===== src/rtl/uart_boot_loader_if.sv =====
// Byte-stream input from the UART receiver, instruction-memory write port and boot status.
// Loader side drives the write port and status; the environment side drives the byte strobe.
// No backpressure: rx_valid is a one-cycle strobe that the loader always accepts.
interface uart_boot_loader_if #(
    parameter int ADDR_WIDTH = 10
);
    logic                  rx_valid;
    logic [7:0]            rx_data;
    logic                  imem_we;
    logic [ADDR_WIDTH-1:0] imem_addr;
    logic [31:0]           imem_wdata;
    logic                  core_hold;
    logic                  boot_done;
    logic                  boot_error;
    logic [ADDR_WIDTH:0]   words_loaded;

    // Loader side
    modport master (
        input  rx_valid, rx_data,
        output imem_we, imem_addr, imem_wdata,
        output core_hold, boot_done, boot_error, words_loaded
    );

    // UART / memory / core side
    modport slave (
        output rx_valid, rx_data,
        input  imem_we, imem_addr, imem_wdata,
        input  core_hold, boot_done, boot_error, words_loaded
    );
endinterface


===== src/rtl/uart_boot_loader.sv =====
// Parses SYNC/LEN/words[/CHK] byte frames into little-endian 32-bit instruction-memory writes; optional macro BOOT_CHECKSUM_EN adds the trailing XOR checksum byte.
// Latency: a word is written the cycle after its 4th byte; status flags update one cycle after the deciding byte/write.
// Backpressure: none; every rx_valid is accepted in its own cycle, write strobes never stall byte intake.
module uart_boot_loader #(
    parameter int          ADDR_WIDTH     = 10,
    parameter logic [7:0]  SYNC_BYTE      = 8'hA5,
    parameter int          TIMEOUT_CYCLES = 2700000
) (
    input  logic               clk,
    input  logic               reset,
    uart_boot_loader_if.master bus
);
    localparam int MAX_WORDS = 2 ** ADDR_WIDTH;
    localparam int TW        = $clog2(TIMEOUT_CYCLES + 1);
    // Counter value from which the next idle cycle lands on TIMEOUT_CYCLES-1 and aborts the frame.
    localparam logic [TW-1:0]       TMO_LAST = TW'(TIMEOUT_CYCLES - 2);
    localparam logic [ADDR_WIDTH:0] WL_ONE   = (ADDR_WIDTH + 1)'(1);

    typedef enum logic [2:0] {
        S_IDLE,
        S_LEN_LO,
        S_LEN_HI,
        S_DATA,
`ifdef BOOT_CHECKSUM_EN
        S_CHECK,
`endif
        S_DONE,
        S_ERROR
    } state_t;

    state_t                state;
    logic [7:0]            len_lo;
    logic [ADDR_WIDTH:0]   len;
    logic [1:0]            byte_idx;
    logic [23:0]           word_sr;
    logic [TW-1:0]         tmo_cnt;
`ifdef BOOT_CHECKSUM_EN
    logic [7:0]            checksum;
`endif

    logic [16:0]           len_full;
    logic                  last_word;
    logic                  timed;

    // Decode helpers: full LEN as it completes, last-word detect, and which states run the idle timer.
    always_comb begin
        len_full  = {1'b0, bus.rx_data, len_lo};
        last_word = ((bus.words_loaded + WL_ONE) == len);
        timed     = (state == S_LEN_LO) || (state == S_LEN_HI) || (state == S_DATA)
`ifdef BOOT_CHECKSUM_EN
                    || (state == S_CHECK)
`endif
                    ;
    end

    // Frame parser, word assembler, idle timeout and registered outputs.
    always_ff @(posedge clk) begin
        if (reset) begin
            state            <= S_IDLE;
            len_lo           <= '0;
            len              <= '0;
            byte_idx         <= '0;
            word_sr          <= '0;
            tmo_cnt          <= '0;
`ifdef BOOT_CHECKSUM_EN
            checksum         <= '0;
`endif
            bus.imem_we      <= 1'b0;
            bus.imem_addr    <= '0;
            bus.imem_wdata   <= '0;
            bus.core_hold    <= 1'b1;
            bus.boot_done    <= 1'b0;
            bus.boot_error   <= 1'b0;
            bus.words_loaded <= '0;
        end else begin
            bus.imem_we <= 1'b0;

            // Idle timer: any byte restarts it; a stalled frame is aborted.
            if (timed) begin
                if (bus.rx_valid) begin
                    tmo_cnt <= '0;
                end else if (tmo_cnt == TMO_LAST) begin
                    tmo_cnt        <= '0;
                    state          <= S_ERROR;
                    bus.boot_error <= 1'b1;
                end else begin
                    tmo_cnt <= tmo_cnt + 1'b1;
                end
            end else begin
                tmo_cnt <= '0;
            end

            case (state)
                S_IDLE: begin
                    if (bus.rx_valid && bus.rx_data == SYNC_BYTE) begin
                        state <= S_LEN_LO;
                    end
                end
                S_LEN_LO: begin
                    if (bus.rx_valid) begin
                        len_lo <= bus.rx_data;
                        state  <= S_LEN_HI;
                    end
                end
                S_LEN_HI: begin
                    if (bus.rx_valid) begin
                        len              <= len_full[ADDR_WIDTH:0];
                        byte_idx         <= '0;
                        bus.words_loaded <= '0;
`ifdef BOOT_CHECKSUM_EN
                        checksum         <= '0;
`endif
                        if (len_full > 17'(MAX_WORDS)) begin
                            state          <= S_ERROR;
                            bus.boot_error <= 1'b1;
                        end else if (len_full == 17'd0) begin
`ifdef BOOT_CHECKSUM_EN
                            state          <= S_CHECK;
`else
                            state          <= S_DONE;
                            bus.core_hold  <= 1'b0;
                            bus.boot_done  <= 1'b1;
`endif
                        end else begin
                            state <= S_DATA;
                        end
                    end
                end
                S_DATA: begin
                    if (bus.rx_valid) begin
                        byte_idx <= byte_idx + 2'd1;
                        word_sr  <= {bus.rx_data, word_sr[23:8]};
`ifdef BOOT_CHECKSUM_EN
                        checksum <= checksum ^ bus.rx_data;
`endif
                        if (byte_idx == 2'd3) begin
                            bus.imem_we      <= 1'b1;
                            bus.imem_wdata   <= {bus.rx_data, word_sr};
                            bus.imem_addr    <= bus.words_loaded[ADDR_WIDTH-1:0];
                            bus.words_loaded <= bus.words_loaded + WL_ONE;
                        end
                    end
`ifdef BOOT_CHECKSUM_EN
                    // Move to CHECK right away so a CHK byte arriving during the write is not missed.
                    if (bus.rx_valid && byte_idx == 2'd3 && last_word) begin
                        state <= S_CHECK;
                    end
`else
                    // Release the core once the final write strobe has been issued.
                    if (bus.imem_we && bus.words_loaded == len) begin
                        state          <= S_DONE;
                        bus.core_hold  <= 1'b0;
                        bus.boot_done  <= 1'b1;
                        bus.boot_error <= 1'b0;
                    end
`endif
                end
`ifdef BOOT_CHECKSUM_EN
                S_CHECK: begin
                    if (bus.rx_valid) begin
                        if (bus.rx_data == checksum) begin
                            state         <= S_DONE;
                            bus.core_hold <= 1'b0;
                            bus.boot_done <= 1'b1;
                        end else begin
                            state          <= S_ERROR;
                            bus.boot_error <= 1'b1;
                        end
                    end
                end
`endif
                S_DONE: begin
                end
                S_ERROR: begin
                    // Written memory is left intact; a new SYNC starts a fresh frame.
                    if (bus.rx_valid && bus.rx_data == SYNC_BYTE) begin
                        state            <= S_LEN_LO;
                        bus.boot_error   <= 1'b0;
                        bus.words_loaded <= '0;
                    end
                end
                default: begin
                    state <= S_IDLE;
                end
            endcase
        end
    end
endmodule


===== src/flat_wrapper.sv =====
// flat-port wrapper written by rule: the top's interface ports become plain ports
module uart_boot_loader_flat 
#(
    parameter int          ADDR_WIDTH     = 10,
    parameter logic [7:0]  SYNC_BYTE      = 8'hA5,
    parameter int          TIMEOUT_CYCLES = 2700000
)
  (clk, reset, bus_rx_valid, bus_rx_data, bus_imem_we, bus_imem_addr, bus_imem_wdata, bus_core_hold, bus_boot_done, bus_boot_error, bus_words_loaded);
  uart_boot_loader_if #(.ADDR_WIDTH(ADDR_WIDTH)) bus_i ();
  input  logic clk;
  input  logic reset;
  input wire logic [$bits(bus_i.rx_valid)-1:0] bus_rx_valid;
  input wire logic [$bits(bus_i.rx_data)-1:0] bus_rx_data;
  output wire logic [$bits(bus_i.imem_we)-1:0] bus_imem_we;
  output wire logic [$bits(bus_i.imem_addr)-1:0] bus_imem_addr;
  output wire logic [$bits(bus_i.imem_wdata)-1:0] bus_imem_wdata;
  output wire logic [$bits(bus_i.core_hold)-1:0] bus_core_hold;
  output wire logic [$bits(bus_i.boot_done)-1:0] bus_boot_done;
  output wire logic [$bits(bus_i.boot_error)-1:0] bus_boot_error;
  output wire logic [$bits(bus_i.words_loaded)-1:0] bus_words_loaded;
  assign bus_i.rx_valid = bus_rx_valid;
  assign bus_i.rx_data = bus_rx_data;
  assign bus_imem_we = bus_i.imem_we;
  assign bus_imem_addr = bus_i.imem_addr;
  assign bus_imem_wdata = bus_i.imem_wdata;
  assign bus_core_hold = bus_i.core_hold;
  assign bus_boot_done = bus_i.boot_done;
  assign bus_boot_error = bus_i.boot_error;
  assign bus_words_loaded = bus_i.words_loaded;
  uart_boot_loader #(.ADDR_WIDTH(ADDR_WIDTH), .SYNC_BYTE(SYNC_BYTE), .TIMEOUT_CYCLES(TIMEOUT_CYCLES)) u_core (.clk(clk), .reset(reset), .bus(bus_i));
endmodule

===== config.mk =====
export PLATFORM = asap7
export DESIGN_NAME = uart_boot_loader_flat
export DESIGN_NICKNAME = d
export VERILOG_FILES = /design/src/rtl/uart_boot_loader_if.sv /design/src/rtl/uart_boot_loader.sv /design/src/flat_wrapper.sv
export SDC_FILE = /design/constraint.sdc
export NUM_CORES = 1
export LEC_CHECK = 0
export ABC_AREA = 1
export BUFFER_PORTS_ARGS = -buffer_cell BUFx2_ASAP7_75t_R
export CAP_MARGIN = 0
export CORE_ASPECT_RATIO = 2
export CORE_MARGIN = 1.5
export CORE_UTILIZATION = 59
export CORNER = TC
export DETAILED_ROUTE_END_ITERATION = 7
export PLACE_DENSITY = 0.81
export SLEW_MARGIN = 20
export SYNTH_ARGS = -nofsm -noshare
export SYNTH_HDL_FRONTEND = slang
export SYNTH_SLANG_ARGS = --single-unit

===== constraint.sdc =====
# times in ps, capacitances in fF
create_clock -name clk -period 330 [get_ports clk]
set_input_delay 16.5 -clock clk [delete_from_list [all_inputs] [get_ports clk]]
set_output_delay 16.5 -clock clk [all_outputs]
set_load 5 [all_outputs]

; Word-level counts from Yosys, hierarchy flattened
; Index checks and enable logic that the tools add are counted.
[op_classes]
add_sub_neg = 3
magnitude_cmp = 1
eq_ne = 16
n_mux = 37
bitwise_logic = 3
reduce_logical = 18
[op_table]
columns = cell, n
row1 = 11-bit 2-to-1 mux, 4
row2 = 11-bit case mux with 3 select lines, 1
row3 = 3-bit 2-to-1 mux, 9
row4 = 22-bit by 1-bit adder with 22-bit output (second input constant), 1
row5 = 22-bit == test (second input constant), 1
row6 = 17-bit zero test, 1
row7 = 16-bit by 11-bit greater-than comparator with 1-bit output (second input constant), 1
row8 = 1-bit 2-to-1 mux, 16
row9 = 3-bit case mux with 5 select lines, 1
row10 = 2-bit inequality test (second input constant), 6
row11 = 11-bit by 1-bit adder with 11-bit output (second input constant), 1
row12 = 11-bit == test, 1
row13 = 5-bit AND reduction, 2
row14 = 8-bit == test (second input constant), 1
row15 = 3-bit by 2-bit == test with 1-bit output (second input constant), 2
row16 = 3-bit == test (second input constant), 2
row17 = 2-bit AND reduction, 3
row18 = 3-bit AND reduction, 2
row19 = 2-bit 2-to-1 mux, 2
row20 = 1-bit case mux with 2 select lines, 2
row21 = 2-bit case mux with 2 select lines, 1
row22 = 4-bit OR reduction, 1
row23 = 3-bit by 1-bit == test with 1-bit output (second input constant), 1
row24 = 3-bit zero test, 1
row25 = other kinds (11), 15
[word_totals]
regBits = 127
in_bits = 11

; Depth between registers and ports, before layout
; Gate-level depths: netlist of run 1.
[logic_depth]
ltp_word = 7
depth_mapped = 9
mapped_depth_nobuf = 9

; Worst setup path before layout of run 1
; No wires, ideal clock.
[synth_timing]
path_kind = reg2reg
from = reg u_core.tmo_cnt[0]
to = reg u_core.tmo_cnt[17]
t_arrival_ps = 249.4
required_ps = 309.8
slack_ps = 60.4
stages_incl_launch_ff = 10
n_path_buf = 0
period_less_slack_ps = 269.6
cell_sequence = DFFHQNx1 NOR2x2 NAND2x2 NOR2x2 NAND2x1 OR3x2 NOR2x2 NAND2x2 NAND2x1 AND3x2
[synth_between]
elab_chain_len = 2
[synth_rtl]
columns = element, line_no
row1 = from (decl), uart_boot_loader.sv:36  ; logic [TW-1:0] tmo_cnt;
row2 = from (signal assigned), uart_boot_loader.sv:87  ; tmo_cnt <= tmo_cnt + 1'b1;
row3 = branches (longest 2 deep; another with 22-bit by 1-bit adder with 22-bit output), -
; Several ways; the timed one is not identified.
; A chain may end at the register's enable or synchronous reset.

; Worst setup path after layout of run 1
[layout_timing]
from = reg u_core.state[0]
to = reg u_core.bus.words_loaded[8] (netlist name)
[layout_between]
elab_chain_len = 3
[layout_rtl]
columns = element, line_no
row1 = from (decl), uart_boot_loader.sv:31  ; state_t state;
row2 = from (signal assigned), uart_boot_loader.sv:59  ; state <= S_IDLE;
row3 = from (signal assigned), uart_boot_loader.sv:84  ; state <= S_ERROR;
row4 = from (signal assigned), uart_boot_loader.sv:96  ; state <= S_LEN_LO;
row5 = 3-bit by 2-bit == test with 1-bit output or 3-bit == test (tied branches), uart_boot_loader.sv:93  ; case (state)
row6 = 2-bit inequality test (no line) (tied with other cells), -
row7 = 5-bit AND reduction (no line), -
; Parallel ways exist; a longest one is shown, timed or not.

==> results of run 1 <==
-- critical path, stage by stage (launching register included) --
cell and delay [ps]:
DFFHQNx1 69, INVx2 22, AND3x1 34, INVx2 17, OA21x2 30, AOI21x1 13, BUFx3 40, OA21x2 34
NOR2x1 11, AND2x4 24
-- Yosys cell counts, types with 4 or more instances --
cell | n | area (um2)
DFFHQNx1 | 127 | 37.0
NAND2x1 | 38 | 3.32
BUFx2 | 24 | 1.75
OA21x2 | 75 | 7.65
INVx2 | 6 | 0.350
AND3x1 | 38 | 3.32
AOI21x1 | 46 | 5.37
AND2x2 | 10 | 0.875
OR3x1 | 9 | 0.787
BUFx6f | 4 | 0.583
OA211x2 | 9 | 1.05
OR4x1 | 5 | 0.510
AO21x1 | 61 | 5.34
INVx1 | 114 | 4.99
AND4x1 | 9 | 0.919
NOR2x2 | 6 | 0.875
AND3x2 | 9 | 0.919
OAI21x1 | 19 | 2.22
NAND3x1 | 6 | 0.962
NOR2x1 | 25 | 2.19
-- sequential cells by signal (all words and copies together) (netlist names), 2 cells and up --
name                     cells
u_core.bus.words_loaded     11
u_core.word_sr              24
u_core.bus.imem_addr        10
u_core.state                 3
u_core.len_lo                8
u_core.len                  11
u_core.byte_idx              2
u_core.tmo_cnt              22
u_core.bus.imem_wdata       32
-- kinds of logic (layout without fill, tap and decap cells) --
kind of cell / after synthesis / in the layout
compound gates: 213 / 213
simple gates: 169 / 169
flops: 127 / 127
buf+inv: 153 / 256
xor+xnor: 7 / 7
-- where the power goes --
| group | leakage (nW) | internal [W] | switching [W] |
|---|---|---|---|
| registers | 27.7 | 0.000458 | 0.000000119 |
| clock network | 8.46 | 0.000321 | 0.000208 |
| logic | 65.4 | 0.0000103 | 0.0000153 |
-- layer usage --
| layer | vias up | track usage (%) | part of all wire (%) |
|---|---|---|---|
| M5 | 0 | 2.60 | 2.9 |
| M7 | - | 0 | 0 |
| M3 | 264 | 20.3 | 57 |
| M6 | 0 | 0 | 0 |
| M1 | 2362 | - | - |
| M4 | 55 | 2.45 | 6.5 |
| M2 | 3095 | 16.2 | 33 |
-- layout by cell type, fill, tap and decap left out, types with 4 or more instances in the layout --
cell type and count:
BUFx3 7, OA21x2 75, INVx2 7, NAND2x1 38
NAND3x1 6, AND3x1 38, OR4x1 5, DFFHQNx1 127
BUFx10 18, OA211x2 9, AND2x2 10, AND4x1 9
AOI21x1 46, INVx3 4, OAI21x1 19, AND3x2 9
NOR2x1 25, NOR2x2 6, BUFx2 93, OR3x1 9
INVx1 113, AO21x1 61
-- worst max-delay path by stage --
stage	end	slack (ps)
final	u_core.bus.words_loaded[8]$_SDFFE_PP0P_	27
after CTS	u_core.bus.words_loaded[8]$_SDFFE_PP0P_	30
after detailed placement	u_core.bus.words_loaded[8]$_SDFFE_PP0P_	36
after global placement	u_core.bus.words_loaded[8]$_SDFFE_PP0P_	42
after global routing	u_core.bus.words_loaded[8]$_SDFFE_PP0P_	20
after floorplan	u_core.tmo_cnt[17]$_SDFF_PP0_	60
-- cell type report --
| type | instances | area (um2) |
|---|---|---|
| Fill cell | 749 | 41.3 |
| Multi-Input combinational cell | 389 | 40.3 |
| Sequential cell | 127 | 37.0 |
| Timing Repair Buffer | 103 | 7.83 |
| Inverter | 121 | 5.42 |
| Clock buffer | 22 | 4.77 |
| Tap cell | 124 | 3.62 |
| Clock inverter | 10 | 1.63 |
-- metrics by stage --
stage / total power [W] / cell area [um2] / worst slack, ps / hold slack [ps]
4_1_cts: 0.00102 / 100 / 29.5 / 0.0223
2_1_floorplan: 0.000487 / 85.4 / 60.4 / 24.7
5_1_grt: 0.00103 / 101 / 20.5 / 1.38
3_3_place_gp: 0.000493 / 92.3 / 42.0 / 48.5
3_5_place_dp: 0.000493 / 92.3 / 35.7 / 47.7
6_report: 0.00101 / 101 / 27.3 / 2.89
==> impl_results.md, run 1 <==
- Status: complete, no violations
- Pwr dens: 10100 nW/um2
- Hold_sp: bus_rx_data[2]
- Final Hold Fails: 0
- Die height: approximately 20 um
- Routed len/inst: around 1.8 um
- Worst Tran Pin Value: between 100 and 150 ps
- Simple-gate share of the synthesized area: 19.9%
- # IOs: 68
- Max Cap Viol: 0
- Proportion of layout cells with a drive suffix above 1: around a third
- Hold path cells: 4
- M3 WL: between 900 and 1000 um
- CTS tree: built
- Most common flop cell mapped by yosys: DFFHQNx1
- Worst EP required: 407 ps
- Mapped Area: 85.4 um2
- Post-synthesis compound-gate area fraction: 25.9%
- R2R cell count: 9
- CTS H-tree depth: 4
- VDD IR max: 5.60 mV
- Reg2reg end: u_core.bus.words_loaded[8]$_SDFFE_PP0P_
- Adder-cell share of the synthesized area: 0%
- Post-CTS Hold Buffers: 24
- Largest net degree at the start of global routing: 43
- Main combinational cell family by area after synthesis: compound AO/OA/AOI/OAI gates
- Starting Density: approximately 60%
- Post-Syn Nets: 680
- Number of nets still failing antenna checks after routing: 0
- DRC: 0
- Post-route clock period utilization: about nine tenths
- WS Path Type: reg2reg
- Xor/xnor share of the synthesized area: between 1 and 1.5%
- Setup crit end kind: flip-flop
- RSZ-0062 raised after global routing: no
- Mean Syn Cell Area: 0.128 um2
- Fmax: 3.30 GHz
- First-pass GRT wire length: between 2000 and 3000 um
- Slew Viols, Final: 0
- Core Area: about 140 um2
- Path type of the worst min-delay path: in2reg
- First-pass detailed-route iteration total: 7
- CP Max Fanout: 20
- Synthesis-stage register bit count: 127
- Routability cong.: 0.550
- Max_slew headroom: a little over half
- Die Area: around 230 um2
- Nets: slightly below 800
- Root Driver: BUFx4
- Cts repair resizes: 0
- Register area share after synthesis: 43.3%
- Skew-Pair Late Insertion Delay: around 85 ps
- Ys Warns: 1
- Vias in the first global route: around 5.6k
- M2 WL: between 500 and 600 um
- Final clock skew: roughly 6.1 ps
- Die width: 11.5 um
- Static leakage: 102 nW
- M4 routed WL: 104 um
- Layout area overhead: 17.7%
- Via count: approximately 5.8k
- Post-Syn Instances: 669
- Cells after DPL: 838
- Yosys cell types: 35
- Drt via density: roughly 6.4
- Worst R2R Setup Slack: 27 ps
- Final setup TNS: 0 ps
- Hold Path Sink: u_core.bus.imem_wdata[26]$_SDFFE_PP0P_
- Critical path launch point: u_core.state[0]$_SDFF_PP0_
- FP Rows: just over 60
- Setup violators final: 0
- Worst setup SP type: flip-flop
- DR iter-0 viols: roughly 130
- CTS clk-pin slew, worst paths: about 16 ps
- TritonCTS buffer count: 17
- Worst reg2reg path startpoint: u_core.state[0]$_SDFF_PP0_
- Maximum buffer depth of the clock tree: 2
- Post-synth ARST share: 0%
- Layout Cells excl Fill: between 800 and 900
- Crit path DAT: approximately 380 ps
- Routed WL: roughly 1600 um
- Hpwl dp: around 1200 um
- Num Clock Sinks: about 130
- Fin util: between 70% and 80%
- Antenna cell count: 0
- Gr ovfl total: 0
- Setup bufs post-CTS: 0
- IO buf count: between 60 and 70
- Shortest period the worst path allows: between 300 and 400 ps
- Total GRT Usage: 8.67%
(Power assumes the default switching activity.)
==> run 2, diff against run 1 <==
--- a/config.mk
+++ b/config.mk
@@ -10,11 +10,10 @@
 export CAP_MARGIN = 0
 export CORE_ASPECT_RATIO = 2
 export CORE_MARGIN = 1.5
-export CORE_UTILIZATION = 59
+export CORE_UTILIZATION = 35
 export CORNER = TC
 export DETAILED_ROUTE_END_ITERATION = 7
-export PLACE_DENSITY = 0.81
-export SLEW_MARGIN = 20
+export SLEW_MARGIN = 40
 export SYNTH_ARGS = -nofsm -noshare
 export SYNTH_HDL_FRONTEND = slang
 export SYNTH_SLANG_ARGS = --single-unit
==> run 2 against run 1 <==
Sequential cell count stayed put. Via count down 2.1%. Combinational power fell by 3%. Maximum frequency grew 2.2%. Non-clock buffer count is 3 lower. Clock power up 31%. Die area up 53%. Final cell count grew 3.7%. Register-to-register slack improved by 6 ps. Critical path type unchanged. Critical endpoint is now u_core.bus.words_loaded[6]$_SDFFE_PP0P_. Largest cell class unchanged. Largest power group unchanged.
==> impl_results.md, run 2 (synthesis gave the netlist of run 1 again) <==
- Status: complete, no violations
- Routability cong.: ~0.53
- Drt via density: roughly 6
- Worst EP required: roughly 390 ps
- Starting Density: 35.5%
- Routed WL: approximately 1700 um
- Nets: 767
- Die height: 25.1 um
- DRC: 0
- Worst Tran Pin Value: 141 ps
- Setup violators final: 0
- CP Max Fanout: 15
- FP Rows: 81
- Num Clock Sinks: around 130
- Layout area overhead: 20.4%
- Largest net degree at the start of global routing: between 40 and 50
- Antenna cell count: 0
- Proportion of layout cells with a drive suffix above 1: 34.6%
- Largest register FFs: 32
- Kind of cell adding the most delay to the critical path: compound AO/OA/AOI/OAI gates
- # IOs: 68
- Final setup TNS: 0 ps
- Largest registers: u_core.bus.imem_wdata: 32 flops, u_core.word_sr: 24 flops, u_core.tmo_cnt: 22 flops
- Routed len/inst: around 1.9 um
- Setup crit end kind: flip-flop
- Max Cap Viol: 0
- Skew-Pair Late Insertion Delay: between 70 and 80 ps
- WS Path Type: reg2reg
- VDD IR max: around 7.9 mV
- Crit-path slowest cell: DFFHQNx1
- Root Driver: BUFx8
- Worst setup SP type: flip-flop
- RSZ-0062 raised after global routing: no
- Max_slew headroom: 55.8%
- Post-route clock period utilization: roughly 90%
- Die Area: between 300 and 400 um2
- Final Hold Fails: 0
- Final instance area: around 100 um2
- Most frequent cells in the layout: DFFHQNx1, INVx1, BUFx2
- Vias in the first global route: about 5.5k
- Maximum buffer depth of the clock tree: 2
- Shortest period the worst path allows: between 200 and 300 ps
- Number of nets still failing antenna checks after routing: 0
- First-pass detailed-route iteration total: 4
- Fill cells: around 1.2k
- IO buf count: between 60 and 70
- Crit-path cells: INVx2 > AND3x1 > INVx2 > OA21x2 > AOI21x1 > BUFx6f > AO21x1 > AND3x1
- Die width: roughly 14 um
- Hpwl dp: about 1200 um
- Crit path DAT: 357 ps
- Pwr dens: between 10000 and 15000 nW/um2
- First-pass GRT wire length: around 2800 um
- Commonest non-fill, non-tap cell in the layout: DFFHQNx1
- Hold slack: between 3 and 4 ps
- Post-placement cell area: between 90 and 100 um2
- Path type of the worst min-delay path: in2reg
- Total GRT Usage: 6.20%
- Final clock skew: 9.20 ps
- TritonCTS buffer count: 17
- CTS H-tree depth: 4
- Fin util: 42.7%
- CTS clk-pin slew, worst paths: around 11 ps
- DR iter-0 viols: 76
- Buf/Inv on CP: 3
- Static leakage: roughly 110 nW
- Slowest stage delay, CP: ~62 ps
- Slew Viols, Final: 0
- Largest Register: u_core.bus.imem_wdata
- Via count: approximately 5.7k
- Core Area: 241 um2
- Setup bufs post-CTS: 0
- Fmax: 3.38 GHz
- CTS tree: built
- Gr ovfl total: 0
==> run 2: cell types whose count changed in the layout (fill, tap and decap cells not counted), moves of 3 or more <==
| cell | delta |
|---|---|
| BUFx10 | -13 |
| BUFx3 | +6 |
| BUFx2 | -5 |
| CKINVDCx5p33 | -3 |
| INVx6 | -3 |
| INVx3 | -3 |
| BUFx16f | +16 |
==> run 2: path summary, 6_finish.rpt <==
check | from | end | slack [ps] | depth (start not counted)
worst min register to register | u_core.word_sr[1]$_SDFFE_PP0P_ | u_core.word_sr[1]$_SDFFE_PP0P_ | 52 | 1
worst min-delay path | bus_rx_valid | u_core.state[1]$_SDFF_PP0_ | 4 | 6
worst max-delay path | u_core.state[1]$_SDFF_PP0_ | u_core.bus.words_loaded[6]$_SDFFE_PP0P_ | 34 | 8
worst max register to register | u_core.state[1]$_SDFF_PP0_ | u_core.bus.words_loaded[6]$_SDFFE_PP0P_ | 34 | 8
==> run 2: tightest hold or removal path, stage by stage <==
cell	delay, ps
BUFx2	20
INVx1	14
OAI21x1	8
INVx1	11
OAI21x1	15
AOI21x1	8
==> run 2: repair_timing <==
item,4_1_cts,5_1_grt
endpoints found under the hold margin,27,0
hold buffers,17,0
resized for setup,0,0
==> run 2: power breakdown <==
part           internal, W   total, W  switching, W
registers         0.000461   0.000461   0.000000105
clock network     0.000487   0.000692      0.000205
logic           0.00000941  0.0000249     0.0000155
==> run 2: final cells by class <==
cell class	instances	area [um2]	share of cell area [%]
repair buffers	100	7.70	7.48
clock buffers	30	7.73	7.51
flip-flops and latches	127	37.0	36.0
multi-input cells	389	40.3	39.2
well taps	162	4.72	4.59
inverters	121	5.42	5.27
==> run 2: per-layer routing <==
metal	part of all wire, %	wire length (um)	track usage, %	vias up
M3	54	933	13.4	193
M2	38	654	12.3	3063
M1	-	-	-	2354
M4	6.0	104	2.38	46
M6	0	0	0	0
M7	0	0	0	-
M5	2.3	39	1.85	0
==> run 2: per-stage QoR <==
| stage | total power [W] | std cells | setup slack [ps] |
|---|---|---|---|
| 5_1_grt | 0.00120 | 929 | 25.0 |
| 2_1_floorplan | 0.000487 | 669 | 60.4 |
| 4_1_cts | 0.00119 | 929 | 39.2 |
| 3_3_place_gp | 0.000494 | 882 | 43.6 |
| 6_report | 0.00118 | 929 | 33.8 |
| 3_5_place_dp | 0.000494 | 882 | 36.8 |
